$ cat config.mk
export PLATFORM = asap7
export DESIGN_NAME = quad_encoder_array
export DESIGN_NICKNAME = d
export VERILOG_FILES = /design/src/rtl/quad_encoder_array.sv
export SDC_FILE = /design/constraint.sdc
export NUM_CORES = 1
export LEC_CHECK = 0
export BUFFER_PORTS_ARGS = -buffer_cell BUFx2_ASAP7_75t_R
export CAP_MARGIN = 15
export CORE_ASPECT_RATIO = 1.2
export CORE_UTILIZATION = 35
export CORNER = TC
export CTS_BUF_LIST = BUFx4_ASAP7_75t_R
export CTS_CLUSTER_DIAMETER = 25
export DETAILED_ROUTE_END_ITERATION = 16
export PLACE_DENSITY = 0.61
export SYNTH_ARGS = -nofsm -noshare
export SYNTH_HDL_FRONTEND = slang
export SYNTH_SLANG_ARGS = --single-unit
export TNS_END_PERCENT = 30
$ cat constraint.sdc
# times in ps, capacitances in fF
create_clock -name clk -period 320 [get_ports clk]
set_input_delay 0 -clock clk [delete_from_list [all_inputs] [get_ports clk]]
set_output_delay 0 -clock clk [all_outputs]
set_load 5 [all_outputs]
$ cat src/rtl/quad_encoder_array.sv
// Multi-channel quadrature decoder: synchronises and glitch-filters each A/B pair, decodes
// steps into wrapping position counts, flags illegal transitions and measures windowed velocity.
module quad_encoder_array #(
   parameter int unsigned CHANNELS   = 2,
   parameter int unsigned WIDTH      = 16,
   parameter int unsigned COUNT_MAX  = 64000,
   parameter int unsigned FILTER_LEN = 4,
   parameter int unsigned VEL_WINDOW = 100000
) (
   input  logic                      clk,
   input  logic                      rst,
   input  logic [CHANNELS-1:0]       A,
   input  logic [CHANNELS-1:0]       B,
   input  logic [CHANNELS-1:0]       load,
   input  logic [WIDTH-1:0]          load_value,
   input  logic [CHANNELS-1:0]       err_clear,
   output logic [CHANNELS*WIDTH-1:0] count,
   output logic [CHANNELS-1:0]       dir,
   output logic [CHANNELS-1:0]       err,
   output logic [CHANNELS*WIDTH-1:0] velocity,
   output logic                      vel_valid
);

   localparam int unsigned RunW = (FILTER_LEN > 1) ? $clog2(FILTER_LEN) : 1;
   localparam int unsigned WinW = $clog2(VEL_WINDOW);

   localparam logic [RunW-1:0]  RunLast  = RunW'(FILTER_LEN - 1);
   localparam logic [WinW-1:0]  WinLast  = WinW'(VEL_WINDOW - 1);
   localparam logic [WIDTH-1:0] CountTop = WIDTH'(COUNT_MAX - 1);
   localparam logic [WIDTH-1:0] CountMid = WIDTH'(COUNT_MAX / 2);
   localparam logic [WIDTH-1:0] AccMax   = {1'b0, {(WIDTH-1){1'b1}}};
   localparam logic [WIDTH-1:0] AccMin   = {1'b1, {(WIDTH-1){1'b0}}};

   // Shared velocity window counter
   logic [WinW-1:0] win_q, win_d;
   logic            win_end;
   logic            vel_valid_q;

   assign win_end = (win_q == WinLast);

   always_comb begin
      win_d = win_end ? '0 : win_q + WinW'(1);
   end

   always_ff @(posedge clk or negedge rst) begin
      if (!rst) begin
         win_q       <= '0;
         vel_valid_q <= 1'b0;
      end else begin
         win_q       <= win_d;
         vel_valid_q <= win_end;
      end
   end

   assign vel_valid = vel_valid_q;

   for (genvar ch = 0; ch < CHANNELS; ch++) begin : g_ch
      logic [1:0]       raw;
      logic [1:0]       filt;
      logic [1:0]       prev_q;
      logic [3:0]       vec;
      logic             fwd, bwd, ill;
      logic [WIDTH-1:0] cnt_q, cnt_d;
      logic             dir_q, dir_d;
      logic             err_q, err_d;
      logic [WIDTH-1:0] acc_q, acc_d, acc_step;
      logic [WIDTH-1:0] vel_q, vel_d;

      // Bit 1 carries phase A, bit 0 phase B
      assign raw = {A[ch], B[ch]};

      for (genvar ph = 0; ph < 2; ph++) begin : g_ph
         logic            sync1_q, sync2_q;
         logic            filt_q, filt_d;
         logic [RunW-1:0] run_q, run_d;

         always_comb begin
            filt_d = filt_q;
            run_d  = '0;
            if (sync2_q != filt_q) begin
               if (run_q == RunLast) begin
                  filt_d = sync2_q;
               end else begin
                  run_d = run_q + RunW'(1);
               end
            end
         end

         always_ff @(posedge clk or negedge rst) begin
            if (!rst) begin
               sync1_q <= 1'b0;
               sync2_q <= 1'b0;
               filt_q  <= 1'b0;
               run_q   <= '0;
            end else begin
               sync1_q <= raw[ph];
               sync2_q <= sync1_q;
               filt_q  <= filt_d;
               run_q   <= run_d;
            end
         end

         assign filt[ph] = filt_q;
      end

      assign vec = {prev_q, filt};

      always_comb begin
         fwd = 1'b0;
         bwd = 1'b0;
         ill = 1'b0;
         unique case (vec)
            4'b0001, 4'b0111, 4'b1110, 4'b1000: fwd = 1'b1;
            4'b0010, 4'b1011, 4'b1101, 4'b0100: bwd = 1'b1;
            4'b0011, 4'b0110, 4'b1001, 4'b1100: ill = 1'b1;
            default: ;
         endcase
      end

      // Load takes the count but a coincident step still moves dir and the accumulator
      always_comb begin
         cnt_d = cnt_q;
         if (load[ch]) begin
            cnt_d = load_value;
         end else if (fwd) begin
            cnt_d = (cnt_q == CountTop) ? '0 : cnt_q + WIDTH'(1);
         end else if (bwd) begin
            cnt_d = (cnt_q == '0) ? CountTop : cnt_q - WIDTH'(1);
         end
      end

      always_comb begin
         dir_d = dir_q;
         if (fwd) begin
            dir_d = 1'b1;
         end else if (bwd) begin
            dir_d = 1'b0;
         end
      end

      always_comb begin
         err_d = err_q;
         if (ill) begin
            err_d = 1'b1;
         end else if (err_clear[ch]) begin
            err_d = 1'b0;
         end
      end

      always_comb begin
         acc_step = acc_q;
         if (fwd && (acc_q != AccMax)) begin
            acc_step = acc_q + WIDTH'(1);
         end else if (bwd && (acc_q != AccMin)) begin
            acc_step = acc_q - WIDTH'(1);
         end
         acc_d = win_end ? '0 : acc_step;
         vel_d = win_end ? acc_step : vel_q;
      end

      always_ff @(posedge clk or negedge rst) begin
         if (!rst) begin
            prev_q <= 2'b00;
            cnt_q  <= CountMid;
            dir_q  <= 1'b0;
            err_q  <= 1'b0;
            acc_q  <= '0;
            vel_q  <= '0;
         end else begin
            prev_q <= filt;
            cnt_q  <= cnt_d;
            dir_q  <= dir_d;
            err_q  <= err_d;
            acc_q  <= acc_d;
            vel_q  <= vel_d;
         end
      end

      assign count[ch*WIDTH +: WIDTH]    = cnt_q;
      assign velocity[ch*WIDTH +: WIDTH] = vel_q;
      assign dir[ch]                     = dir_q;
      assign err[ch]                     = err_q;
   end

endmodule

# Word-level counts from Yosys, hierarchy flattened
# Index checks and enable logic that the tools add are counted.
# W data, S select, Z words.
[totals] elab_cells=143 inputBits=26 register_bits=142 output_inout_bits=69
[op_classes] n_reduce_logical=22 addsub=13 n_eq_ne=39 muxes=39
[op_table] operator="$mux W16" count=16
[op_table] operator="$add A16 B1 Y16 const B" count=4
[op_table] operator="$sub A16 B1 Y16 const B" count=4
[op_table] operator="$eq A4 B4 Y1 const B" count=12
[op_table] operator="$eq A16 B16 Y1 const B" count=2
[op_table] operator="$logic_not A16 Y1" count=2
[op_table] operator="$ne A16 B15 Y1 const B" count=2
[op_table] operator="$ne A16 B16 Y1 const B" count=2
[op_table] operator="$eq A4 B3 Y1 const B" count=6
[op_table] operator="$reduce_or A4 Y1" count=6
[op_table] operator="$add A17 B1 Y17 const B" count=1
[op_table] operator="$eq A17 B17 Y1 const B" count=1
[op_table] operator="$mux W17" count=1
[op_table] operator="$eq A4 B2 Y1 const B" count=4
[op_table] operator="$mux W2" count=8
[op_table] operator="$mux W1" count=14
[op_table] operator="$add A2 B1 Y2 const B" count=4
[op_table] operator="$eq A2 B2 Y1 const B" count=4
[op_table] operator="$eq A4 B1 Y1 const B" count=2
[op_table] operator="$reduce_and A2 Y1" count=4
[op_table] operator="$reduce_bool A2 Y1" count=4
[op_table] operator="$reduce_bool A3 Y1" count=2
[op_table] operator="$logic_and A1 B1 Y1" count=4
[op_table] operator="$ne A1 B1 Y1" count=4

# Longest topological paths before layout
# Gate-level depths: netlist of the first run.
[depth] depth_word=7 ltp_mapped=7

# Worst setup path after synthesis of the first run
# OpenSTA, ideal clock, no wires.
[synth_path] kind="reg2reg" start="register win_q[0]" end="register win_q[16]" arrival_ps=333.6 t_required_ps=301.2 path_slack_ps=-32.4 period_less_slack_ps=352.4 setup_time_ps=18.8 stages_incl_launch_ff=8 path_cell_list="DFFASRHQNx1 > OR5x1 > BUFx3 > OR5x1 > OR3x1 > OR3x1 > XOR2x2 > AND2x2"
[synth_between] elab_chain_len=2 word_cells_on_any_way=3 classes_between="add/sub (1); eq/ne (1); mux (1)"
[synth_lines] item="from (decl)" line_no="35" rtl="logic [WinW-1:0] win_q, win_d;"
[synth_lines] item="from (signal assigned)" line_no="50" rtl="win_q <= win_d;"
[synth_lines] item="$add A17 B1 Y17 or $eq A17 B17 Y1 (tied branches)" line_no="42, 39"
[synth_lines] item="$mux W17 (*)" line_no="42" rtl="win_d = win_end ? '0 : win_q + WinW'(1);"
[synth_lines] item="named net win_d[16]" line_no="35"
# The timed path passes the listed nets; every way through them passes the cells marked *.
# A chain may end at the register's enable or synchronous reset.

# Worst setup path after layout of the first run
[layout_path] start="register g_ch[0].cnt_q[4]" end="register g_ch[0].cnt_q[12]"
[layout_between] elab_chain_len=5 word_cells_on_any_way=9 classes_between="add/sub (2); eq/ne (1); mux (5); reduce/logical (1)"
[layout_lines] item="from (decl)" line_no="63" rtl="logic [WIDTH-1:0] cnt_q, cnt_d;"
[layout_lines] item="from (signal assigned)" line_no="164" rtl="cnt_q <= CountMid;"
[layout_lines] item="from (signal assigned)" line_no="171" rtl="cnt_q <= cnt_d;"
[layout_lines] item="$sub A16 B1 Y16 or $logic_not A16 Y1 (tied branches)" line_no="128" rtl="cnt_d = (cnt_q == '0) ? CountTop : cnt_q - WIDTH'(1);"
[layout_lines] item="$mux W16" line_no="128"
[layout_lines] item="$mux W16" line_no="127" rtl="end else if (bwd) begin"
[layout_lines] item="$mux W16 (*)" line_no="125" rtl="end else if (fwd) begin"
[layout_lines] item="$mux W16 (*)" line_no="123" rtl="if (load[ch]) begin"
# Every way passes the cells marked *; elsewhere a longest branch is shown, timed or not. The select of a mux whose other input is x is not followed.

==> results of run 1 <==
## path summary, 6_finish.rpt
| path | endpoint | slack, ps |
|---|---|---|
| worst max-delay path | g_ch[0].cnt_q[12] | 0.8 |
| worst min register to register | g_ch[0].g_ph[1].sync2_q | 46 |
| min in group asynchronous | g_ch[0].acc_q[15] | 5 |
| worst max register to register | g_ch[0].cnt_q[12] | 0.8 |
| max in group asynchronous | g_ch[1].cnt_q[8] | 208 |
| worst min-delay path | g_ch[0].cnt_q[1] | 5 |
## repair_timing
| action | CTS | global route |
|---|---|---|
| pin swaps | 0 | 9 |
| resized for setup | 0 | 2 |
| hold endpoints to repair | 145 | 2 |
| setup endpoints to repair | 15 | 18 |
| setup buffers | 3 | 5 |
| hold buffers | 107 | 2 |
## layer usage
metal	up-vias	share of wire, %	GRT usage [%]
M7	-	0	0
M6	0	0	0
M5	0	3.9	2.87
M4	93	7.3	1.65
M3	442	52	16.8
M2	5125	37	16.9
M1	3585	-	-
## worst reg2reg max path: cells and delay by family, from the launching register on
kind / cells / stage delay, ps
compound gates: 1 / 35
flops: 1 / 74
simple gates: 5 / 205
## layout make-up
cell class / count / area share [%]
Clock buffer: 19 / 1.23
Clock inverter: 13 / 0.609
Inverter: 106 / 2.94
Multi-Input combinational cell: 571 / 39.7
Sequential cell: 142 / 34.1
Tap cell: 152 / 2.81
Tie cell: 142 / 3.93
Timing Repair Buffer: 295 / 14.7
## report_power, final
| part | switching, mW | internal, mW | leakage [nW] |
|---|---|---|---|
| Sequential | 0.131 | 0.639 | 23.2 |
| Clock | 0.199 | 0.121 | 3.29 |
| Combinational | 0.980 | 0.956 | 90.7 |
| Total | 1.31 | 1.72 | 117 |
## placed cells by master, fill, tap and decap left out, drive strengths merged, types with 35 or more instances in the layout
| cell | instances |
|---|---|
| TIEHI | 142 |
| BUF | 314 |
| AND2 | 84 |
| NOR2 | 58 |
| INV | 119 |
| XNOR2 | 63 |
| AO21 | 44 |
| AOI21 | 40 |
| AND3 | 35 |
| DFFASRHQN | 142 |
## registers in the layout, summed over array words and instances, names as in the netlist
name and cells:
vel_valid 1, g_ch.g_ph.sync2_q 4, g_ch.err_q 2, g_ch.g_ph.filt_q 4, win_q 17, g_ch.vel_q 32, g_ch.dir_q 2, g_ch.cnt_q 32
g_ch.acc_q 32, g_ch.g_ph.run_q 8, g_ch.g_ph.sync1_q 4, g_ch.prev_q 4
## logic make-up after synthesis
logic type	count (synthesis)	share of synthesized area, %
buffers and inverters	146	6.17
XOR/XNOR	95	12.3
AO/OA/AOI/OAI	172	15.6
AND/OR/NAND/NOR	304	22.6
other	1	0.0352
flip-flops	142	43.4
## per-stage QoR
step	util, %	TNS [ps]
final	45.0	0
after global routing	45.0	-11.5
after CTS	44.8	-0.110
after detailed placement	41.6	-25.8
after global placement	41.6	-9.41
after floorplan	-	-72.2
==> impl_metrics.csv, run 1 <==
group,metric,value,unit
timing,relSlewSlack,37.3,%
cells_and_area,syn2layout_area_growth,27.2,%
min_path,hold_class,"in -> reg",
cells_and_area,sequential_cell_area,53.8,sq um
floorplanning,io_pins,95,
floorplanning,rows,76,
global_routing,grt_start_max_net_pins,41,
timing,drv_slew,0,
timing,tightest_slew,201,ps
yosys,yosysTopAreaCell,"DFFASRHQNx1",
timing,max_freq,3.13,GHz
critical_path,critical_path.top_delay_family,"simple AND/OR/NAND/NOR gates",
timing,setup_viol,0,
clock_network,cts_tree,"built",
yosys,ys_types,35,
clock_network,clockRootBuffer,"BUFx4",
yosys,async_reset_ff_share,100,%
yosys,syn_avg_cell_area,0.144,sq um
timing,rsz0062_at_grt,"true",
critical_path,crit_path_start_kind,"flop",
cells_and_area,fillCellCount,1833,
yosys,synth.cell_area,124,sq um
routing,drt_first_pass_iters,4,
critical_path,path_cells,"OR4x1 > OR5x1 > OR3x1 > AND3x1 > OR3x1 > OA211x2",
critical_path,worstPathArrival,391,ps
global_routing,grt_pass1_wl,4.33,mm
run_status,run_status,"completed",
cells_and_area,final_net_count,1301,
place,placed_cell_area,146,sq um
critical_path,rr_startpoint,"g_ch[0].cnt_q[4]",
global_routing,grt_pass1_vias,8828,
timing,period_share,99.7,%
cells_and_area,final_cells,1440,
cells_and_area,final_area,158,sq um
floorplanning,start_util,35.3,%
floorplanning,fp.dieH,22.6,um
place,dp_hpwl,1.98,mm
clock_network,cts_inserted_buffers,17,
timing,hold_ws,4.62,ps
critical_path,worstSetupPathType,"reg -> reg",
pwr,total_power,3.03,mW
yosys,ys_seq_area_share,43.4,%
pwr,power_leakage,117,nW
yosys,synth_commonest_cells,"142 x DFFASRHQNx1, 106 x INVx1, 84 x AND2x2",
cells_and_area,diodes,0,
pwr,ir_drop,0.00602,V
routing,drt-initial-drc-count,259,
critical_path,max_stage_delay,74,ps
timing,hold_viol_final,0,
floorplanning,core,351,sq um
routing,routedWlPerCell,1.88,um
clock_network,cts_buffer_depth,2,
yosys,syn_inst,860,
critical_path,slowest_stage,"DFFASRHQNx1",
yosys,ys_seq_elements,142,
clock_network,numClockSinks,142,
global_routing,track_usage,7.83,%
routing,m4RoutedLength,199,um
cells_and_area,multiInputGateArea,62.7,sq um
yosys,yosysWarnings,1,
timing,skew,6.07,ps
yosys,yosysMostFrequentCell,"DFFASRHQNx1",
routing,m2_length,996,um
yosys,synth_area_leaders,"DFFASRHQNx1 43%, XNOR2x2 7.8%, AND2x2 5.9%",
floorplanning,die_area,434,sq um
place,place.gp.congestion,0.569,
clock_network,clk_latency,78,ps
critical_path,critPathLaunch,"g_ch[0].cnt_q[4]",
routing,viasPerCell,6.42,
critical_path,cp_data_required_time,392,ps
floorplanning,die_w,19.2,um
pwr,power_density,19200,nW/um^2
place,place_inst,1291,
critical_path,path_buf_inv,0,
clock_network,clk_pin_slew,23,ps
routing,wl,2.71,mm
cells_and_area,drive_gt1_share,44.0,%
min_path,min_delay_path_depth,4,
min_path,min_from,"load[0]",
routing,vias,9245,
timing,period_needed,319,ps
place,dp_slack,-5.97,ps
critical_path,r2r_cells,6,
yosys,synth.top_cell.area_share,43.4,%
critical_path,cpMostUsedCell,"OR3x1",
run,maxCapViolCount,0,
critical_path,end_kind,"flop",
timing,post-route-worst-setup-slack,0.841,ps
critical_path,path_max_fanout,4,
global_routing,overflow,0,
yosys,synth_ff_type,"DFFASRHQNx1",
routing,drc,0,
clock_network,htreeDepth,4,
critical_path,crit_cells,6,
place,port_buffers,94,
routing,ant_nets,0,
routing,wl_m3,1.41,mm
Note: power is estimated with default switching activity, not from simulation.
==> run 2, diff against run 1 <==
ABC_CLOCK_PERIOD_IN_PS = 320   (was default)
REMOVE_ABC_BUFFERS = 1   (was default)
==> impl_metrics.csv, run 2 (same netlist as run 1, synthesis figures left out) <==
group,metric,value,unit
run_status,run_status,"complete, but fails checks",
run_status,violations,"setup timing",
critical_path,end_kind,"flop",
timing,post-route-worst-setup-slack,-2.16,ps
cells_and_area,final_util,45.5,%
timing,period_needed,322,ps
routing,routedWlPerCell,1.84,um
clock_network,cts_buffer_depth,2,
clock_network,numClockSinks,142,
cells_and_area,reg_top3,"g_ch.acc_q: 32 flops, g_ch.cnt_q: 32 flops, g_ch.vel_q: 32 flops",
critical_path,critical_path.top_delay_family,"simple AND/OR/NAND/NOR gates",
critical_path,max_stage_delay,72,ps
cells_and_area,drive_gt1_share,44.4,%
timing,relSlewSlack,24.6,%
routing,drt_first_pass_iters,5,
critical_path,path_buf_inv,0,
global_routing,track_usage,7.61,%
global_routing,grt_start_max_net_pins,54,
cells_and_area,final_common_cell,"BUFx2",
place,dp_slack,4.70,ps
run,maxCapViolCount,0,
clock_network,cts_inserted_buffers,17,
routing,drt-initial-drc-count,193,
timing,period_share,101,%
pwr,power_leakage,119,nW
place,place.gp.congestion,0.574,
timing,max_freq,3.10,GHz
min_path,hold_class,"in -> reg",
critical_path,path_cells,"OR4x1 > OR5x1 > OR3x1 > AND3x1 > OR3x1 > OA211x2",
place,dp_hpwl,1.96,mm
floorplanning,die_w,19.2,um
routing,m2_length,1.00,mm
cells_and_area,final_cell_mix,"199 x BUFx2, 142 x DFFASRHQNx1, 142 x TIEHIx1",
routing,m4RoutedLength,188,um
critical_path,cpMostUsedCell,"OR3x1",
floorplanning,die_area,434,sq um
timing,skew,7.00,ps
routing,ant_nets,0,
routing,vias,9218,
pwr,power_density,19200,nW/um^2
timing,drv_slew,0,
place,port_buffers,94,
global_routing,grt_pass1_wl,4.29,mm
timing,setup_viol,2,
cells_and_area,diodes,0,
timing,hold_ws,5.38,ps
pwr,ir_drop,0.00555,V
clock_network,clk_pin_slew,28,ps
routing,viasPerCell,6.37,
timing,tightest_slew,241,ps
timing,hold_viol_final,0,
routing,wl_m3,1.38,mm
floorplanning,start_util,35.3,%
cells_and_area,syn2layout_area_growth,28.7,%
clock_network,cts_tree,"built",
clock_network,clk_latency,78,ps
routing,wl,2.66,mm
timing,setup_tns,-4.06,ps
clock_network,clockRootBuffer,"BUFx4",
cells_and_area,final_net_count,1307,
global_routing,overflow,0,
floorplanning,core,351,sq um
routing,maxUsedRoutingLayer,"M5",
critical_path,slowest_stage,"DFFASRHQNx1",
critical_path,worstPathArrival,391,ps
clock_network,htreeDepth,4,
floorplanning,rows,76,
floorplanning,io_pins,95,
floorplanning,fp.dieH,22.6,um
critical_path,crit_path_start_kind,"flop",
timing,rsz0062_at_grt,"true",
critical_path,worstSetupPathType,"reg -> reg",
global_routing,grt_pass1_vias,8827,
critical_path,path_max_fanout,4,
routing,drc,0,
critical_path,cp_data_required_time,389,ps
-- run 2: changes by cell type in the layout (fill, tap and decap cells not counted), sizes merged --
cell | previous run | this run
BUF | 314 | 319
CKINVDC | 0 | 3
INV | 119 | 117
-- run 2: final cells by class --
cell class | count | area [sq um]
Clock buffer | 18 | 1.84
Clock inverter | 14 | 1.97
Fill cell | 1865 | 191
Inverter | 106 | 4.64
Multi-Input combinational cell | 571 | 63.0
Sequential cell | 142 | 53.8
Tap cell | 152 | 4.43
Tie cell | 142 | 6.21
Timing Repair Buffer | 301 | 23.9
-- run 2: tightest hold or removal path: stages --
cell,delay [ps]
BUFx2,13
BUFx2,16
BUFx2,16
BUFx2,16
BUFx2,16
OAI22x1,7
BUFx2,17
-- run 2: worst paths after layout --
check	startpoint	endpoint	slack, ps	depth (start not counted)
setup / recovery	g_ch[0].cnt_q[4]	g_ch[0].cnt_q[12]	-2	6
hold / removal	err_clear[1]	g_ch[1].err_q	5	7
setup reg to reg	g_ch[0].cnt_q[4]	g_ch[0].cnt_q[12]	-2	6
hold reg to reg	g_ch[0].g_ph[1].sync1_q	g_ch[0].g_ph[1].sync2_q	44	1
max in group asynchronous	rst	g_ch[1].cnt_q[8]	176	5
min in group asynchronous	rst	g_ch[0].cnt_q[3]	19	6
-- run 2: stage by stage --
step / instance area [sq um] / cells / power [mW]
floorplan: 127 / 961 / 2.20
global placement: 146 / 1291 / 2.64
detailed placement: 146 / 1291 / 2.65
CTS: 158 / 1432 / 3.04
global route: 160 / 1446 / 3.20
finish: 160 / 1446 / 3.07
-- run 2: report_power, final --
group	leakage, nW	total, mW	switching [mW]	internal (mW)
registers	23.2	0.784	0.145	0.639
logic	92.0	1.94	0.965	0.971
clock network	3.78	0.349	0.223	0.125
total	119	3.07	1.33	1.73
-- run 2: routing by layer --
metal	vias up	global-route usage [%]
M1	3596	-
M2	5121	16.7
M3	420	16.3
M4	81	1.73
M5	0	2.33
M6	0	0
M7	-	0
-- run 2: timing repair --
item | CTS | global route
hold buffers | 105 | 1
endpoints found under the setup margin | 2 | 26
gates resized for setup | 0 | 5
pin swaps | 0 | 23
hold endpoints to repair | 87 | 1
setup buffers | 4 | 13
gates cloned | 0 | 0
==> run 3, diff against run 2 <==
ABC_AREA = 1   (was default)
PLACE_DENSITY = 0.6   (was 0.61)
==> impl_metrics.csv, run 3 <==
group,metric,value,unit
yosys,syn_avg_cell_area,0.128,sq um
critical_path,path_cells,"XOR2x2 > NAND2x2 > BUFx4f > AND3x1 > BUFx3 > INVx1 > OA21x2 > OAI21x1 > NAND2x1",
clock_network,cts_inserted_buffers,17,
pwr,total_power,3.55,mW
critical_path,cp_data_required_time,379,ps
place,dp_slack,8.58,ps
global_routing,grt_pass1_vias,10600,
timing,hold_viol_final,0,
floorplanning,die_w,21.1,um
cells_and_area,reg_top3,"g_ch.acc_q: 32 flops, g_ch.cnt_q: 32 flops, g_ch.vel_q: 32 flops",
yosys,synth_area_leaders,"DFFASRHQNx1 35%, NOR2x1 9.4%, NAND2x1 9.0%",
clock_network,cts_tree,"built",
clock_network,clockRootBuffer,"BUFx4",
yosys,ys_seq_area_share,35.0,%
yosys,syn_inst,1197,
timing,drv_slew,0,
timing,skew,6.61,ps
clock_network,clk_pin_slew,24,ps
global_routing,overflow,0,
cells_and_area,final_common_cell,"BUFx2",
place,place.gp.congestion,0.568,
cells_and_area,multiInputGateArea,88.0,sq um
yosys,async_reset_ff_share,100,%
run,maxCapViolCount,0,
cells_and_area,final_net_count,1621,
floorplanning,rows,84,
routing,drt_first_pass_iters,5,
critical_path,slowest_stage,"DFFASRHQNx1",
timing,period_share,97.3,%
yosys,synth_commonest_cells,"165 x NOR2x1, 160 x INVx1, 158 x NAND2x1",
routing,drt-initial-drc-count,190,
floorplanning,start_util,35.5,%
timing,max_freq,3.21,GHz
timing,rsz0062_at_grt,"true",
timing,tightest_slew,104,ps
clock_network,cts_buffer_depth,2,
cells_and_area,drive_gt1_share,31.5,%
critical_path,critPathLaunch,"g_ch[1].prev_q[1]",
critical_path,rr_endpoint,"g_ch[1].cnt_q[13]",
yosys,ys_seq_elements,142,
critical_path,crit_path_start_kind,"flop",
cells_and_area,sequential_cell_area,53.8,sq um
timing,setup_viol,0,
pwr,ir_drop,0.00546,V
yosys,synth.cell_area,154,sq um
routing,wl,3.37,mm
critical_path,max_stage_delay,68,ps
cells_and_area,fillCellCount,2328,
cells_and_area,final_cell_mix,"202 x BUFx2, 165 x NOR2x1, 159 x INVx1",
global_routing,grt_start_max_net_pins,52,
floorplanning,io_pins,95,
critical_path,path_buf_inv,3,
floorplanning,fp.dieH,25.0,um
timing,period_needed,311,ps
routing,drc,0,
yosys,synth.top_cell.area_share,35.0,%
timing,relSlewSlack,67.4,%
critical_path,r2r_cells,9,
critical_path,ff2ff_setup_slack,9,ps
place,port_buffers,94,
critical_path,worstPathArrival,371,ps
floorplanning,core,432,sq um
yosys,synth_ff_type,"DFFASRHQNx1",
floorplanning,die_area,527,sq um
pwr,power_leakage,136,nW
routing,routedWlPerCell,1.90,um
routing,vias,11300,
global_routing,grt_pass1_wl,5.39,mm
yosys,ys_types,34,
run_status,run_status,"completed",
yosys,yosysWarnings,1,
critical_path,path_max_fanout,14,
cells_and_area,diodes,0,
critical_path,end_kind,"flop",
critical_path,rr_startpoint,"g_ch[1].prev_q[1]",
clock_network,htreeDepth,4,
yosys,yosysTopAreaCell,"DFFASRHQNx1",
clock_network,numClockSinks,142,
global_routing,track_usage,7.95,%
routing,ant_nets,0,
place,dp_hpwl,2.57,mm
critical_path,worstSetupPathType,"reg -> reg",
critical_path,crit_cells,9,
cells_and_area,syn2layout_area_growth,21.1,%
critical_path,critical_path.endpoint,"g_ch[1].cnt_q[13]",
critical_path,critical_path.top_delay_family,"buffers and inverters",
routing,viasPerCell,6.40,
pwr,power_density,19100,nW/um^2
min_path,hold_class,"in -> reg",
timing,post-route-worst-setup-slack,8.66,ps
clock_network,clk_latency,80,ps
yosys,yosysMostFrequentCell,"NOR2x1",
## run 3: changes by cell type after synthesis, sizes merged, moves of 55 or more
cell / previous run / this run
XNOR2: 63 / 8
INV: 106 / 163
NOR2: 58 / 172
OAI21: 14 / 73
NAND2: 17 / 163
AOI21: 40 / 95
## run 3: cell families (layout without fill, tap and decap cells)
| kind of cell | after synthesis | in the layout | synth area share, % |
|---|---|---|---|
| simple gates | 496 | 496 | 30.0 |
| compound gates | 268 | 268 | 19.7 |
| buf+inv | 218 | 486 | 7.71 |
| flops | 142 | 142 | 35.0 |
| xor+xnor | 72 | 72 | 7.51 |
| other cells | 1 | 142 | 0.0285 |
## run 3: stage by stage
stage	util, %	area [sq um]	hold slack, ps	setup TNS (ps)	instances
final	43.0	186	6.80	0	1774
after global routing	43.0	186	2.90	-0.250	1774
after CTS	43.0	186	0.502	0	1771
after detailed placement	40.5	175	5.69	0	1632
after global placement	40.5	175	5.61	0	1632
after floorplan	-	155	-26.7	-9407	1283
## run 3: how the worst min path moves through the flow
stage	cells after the start	end	slack, ps	from
floorplan	0	g_ch[0].cnt_q[10]	-27	rst
global placement	1	g_ch[1].g_ph[1].sync1_q	6	A[1]
detailed placement	1	g_ch[1].g_ph[1].sync1_q	6	A[1]
CTS	6	g_ch[0].cnt_q[12]	0.5	load_value[12]
global route	7	g_ch[1].err_q	3	err_clear[1]
finish	7	g_ch[1].err_q	7	err_clear[1]
## run 3: report_power, final
part	switching, mW	internal [mW]
combinational	1.45	0.991
sequential	0.175	0.623
clock	0.204	0.111
total	1.83	1.72
## run 3: routing by layer
layer	vias to the layer above	track usage, %	wire, um
M1	4445	-	-
M2	6405	18.2	1360
M3	445	16.8	1720
M4	50	1.58	215
M5	0	1.88	72
M6	0	0	0
M7	-	0	0
## run 3: final cells by class
class                   count  area share [%]
clock inverters            13           0.525
clock buffers              17           0.932
multi-input cells         836            47.3
tie cells                 142            3.34
well taps                 168            2.63
flip-flops and latches    142            28.9
inverters                 163            3.88
repair buffers            293            12.5
## run 3: worst min-delay path: cells and delay by family
kind	cells	cell delay [ps]
AOI/OAI and AO/OA	1	8
buffers and inverters	6	94
## run 3: repair_timing
| item | 4_1_cts | 5_1_grt |
|---|---|---|
| setup buffers | 0 | 2 |
| hold buffers | 109 | 1 |
| endpoints found under the setup margin | 0 | 33 |
| endpoints found under the hold margin | 93 | 1 |
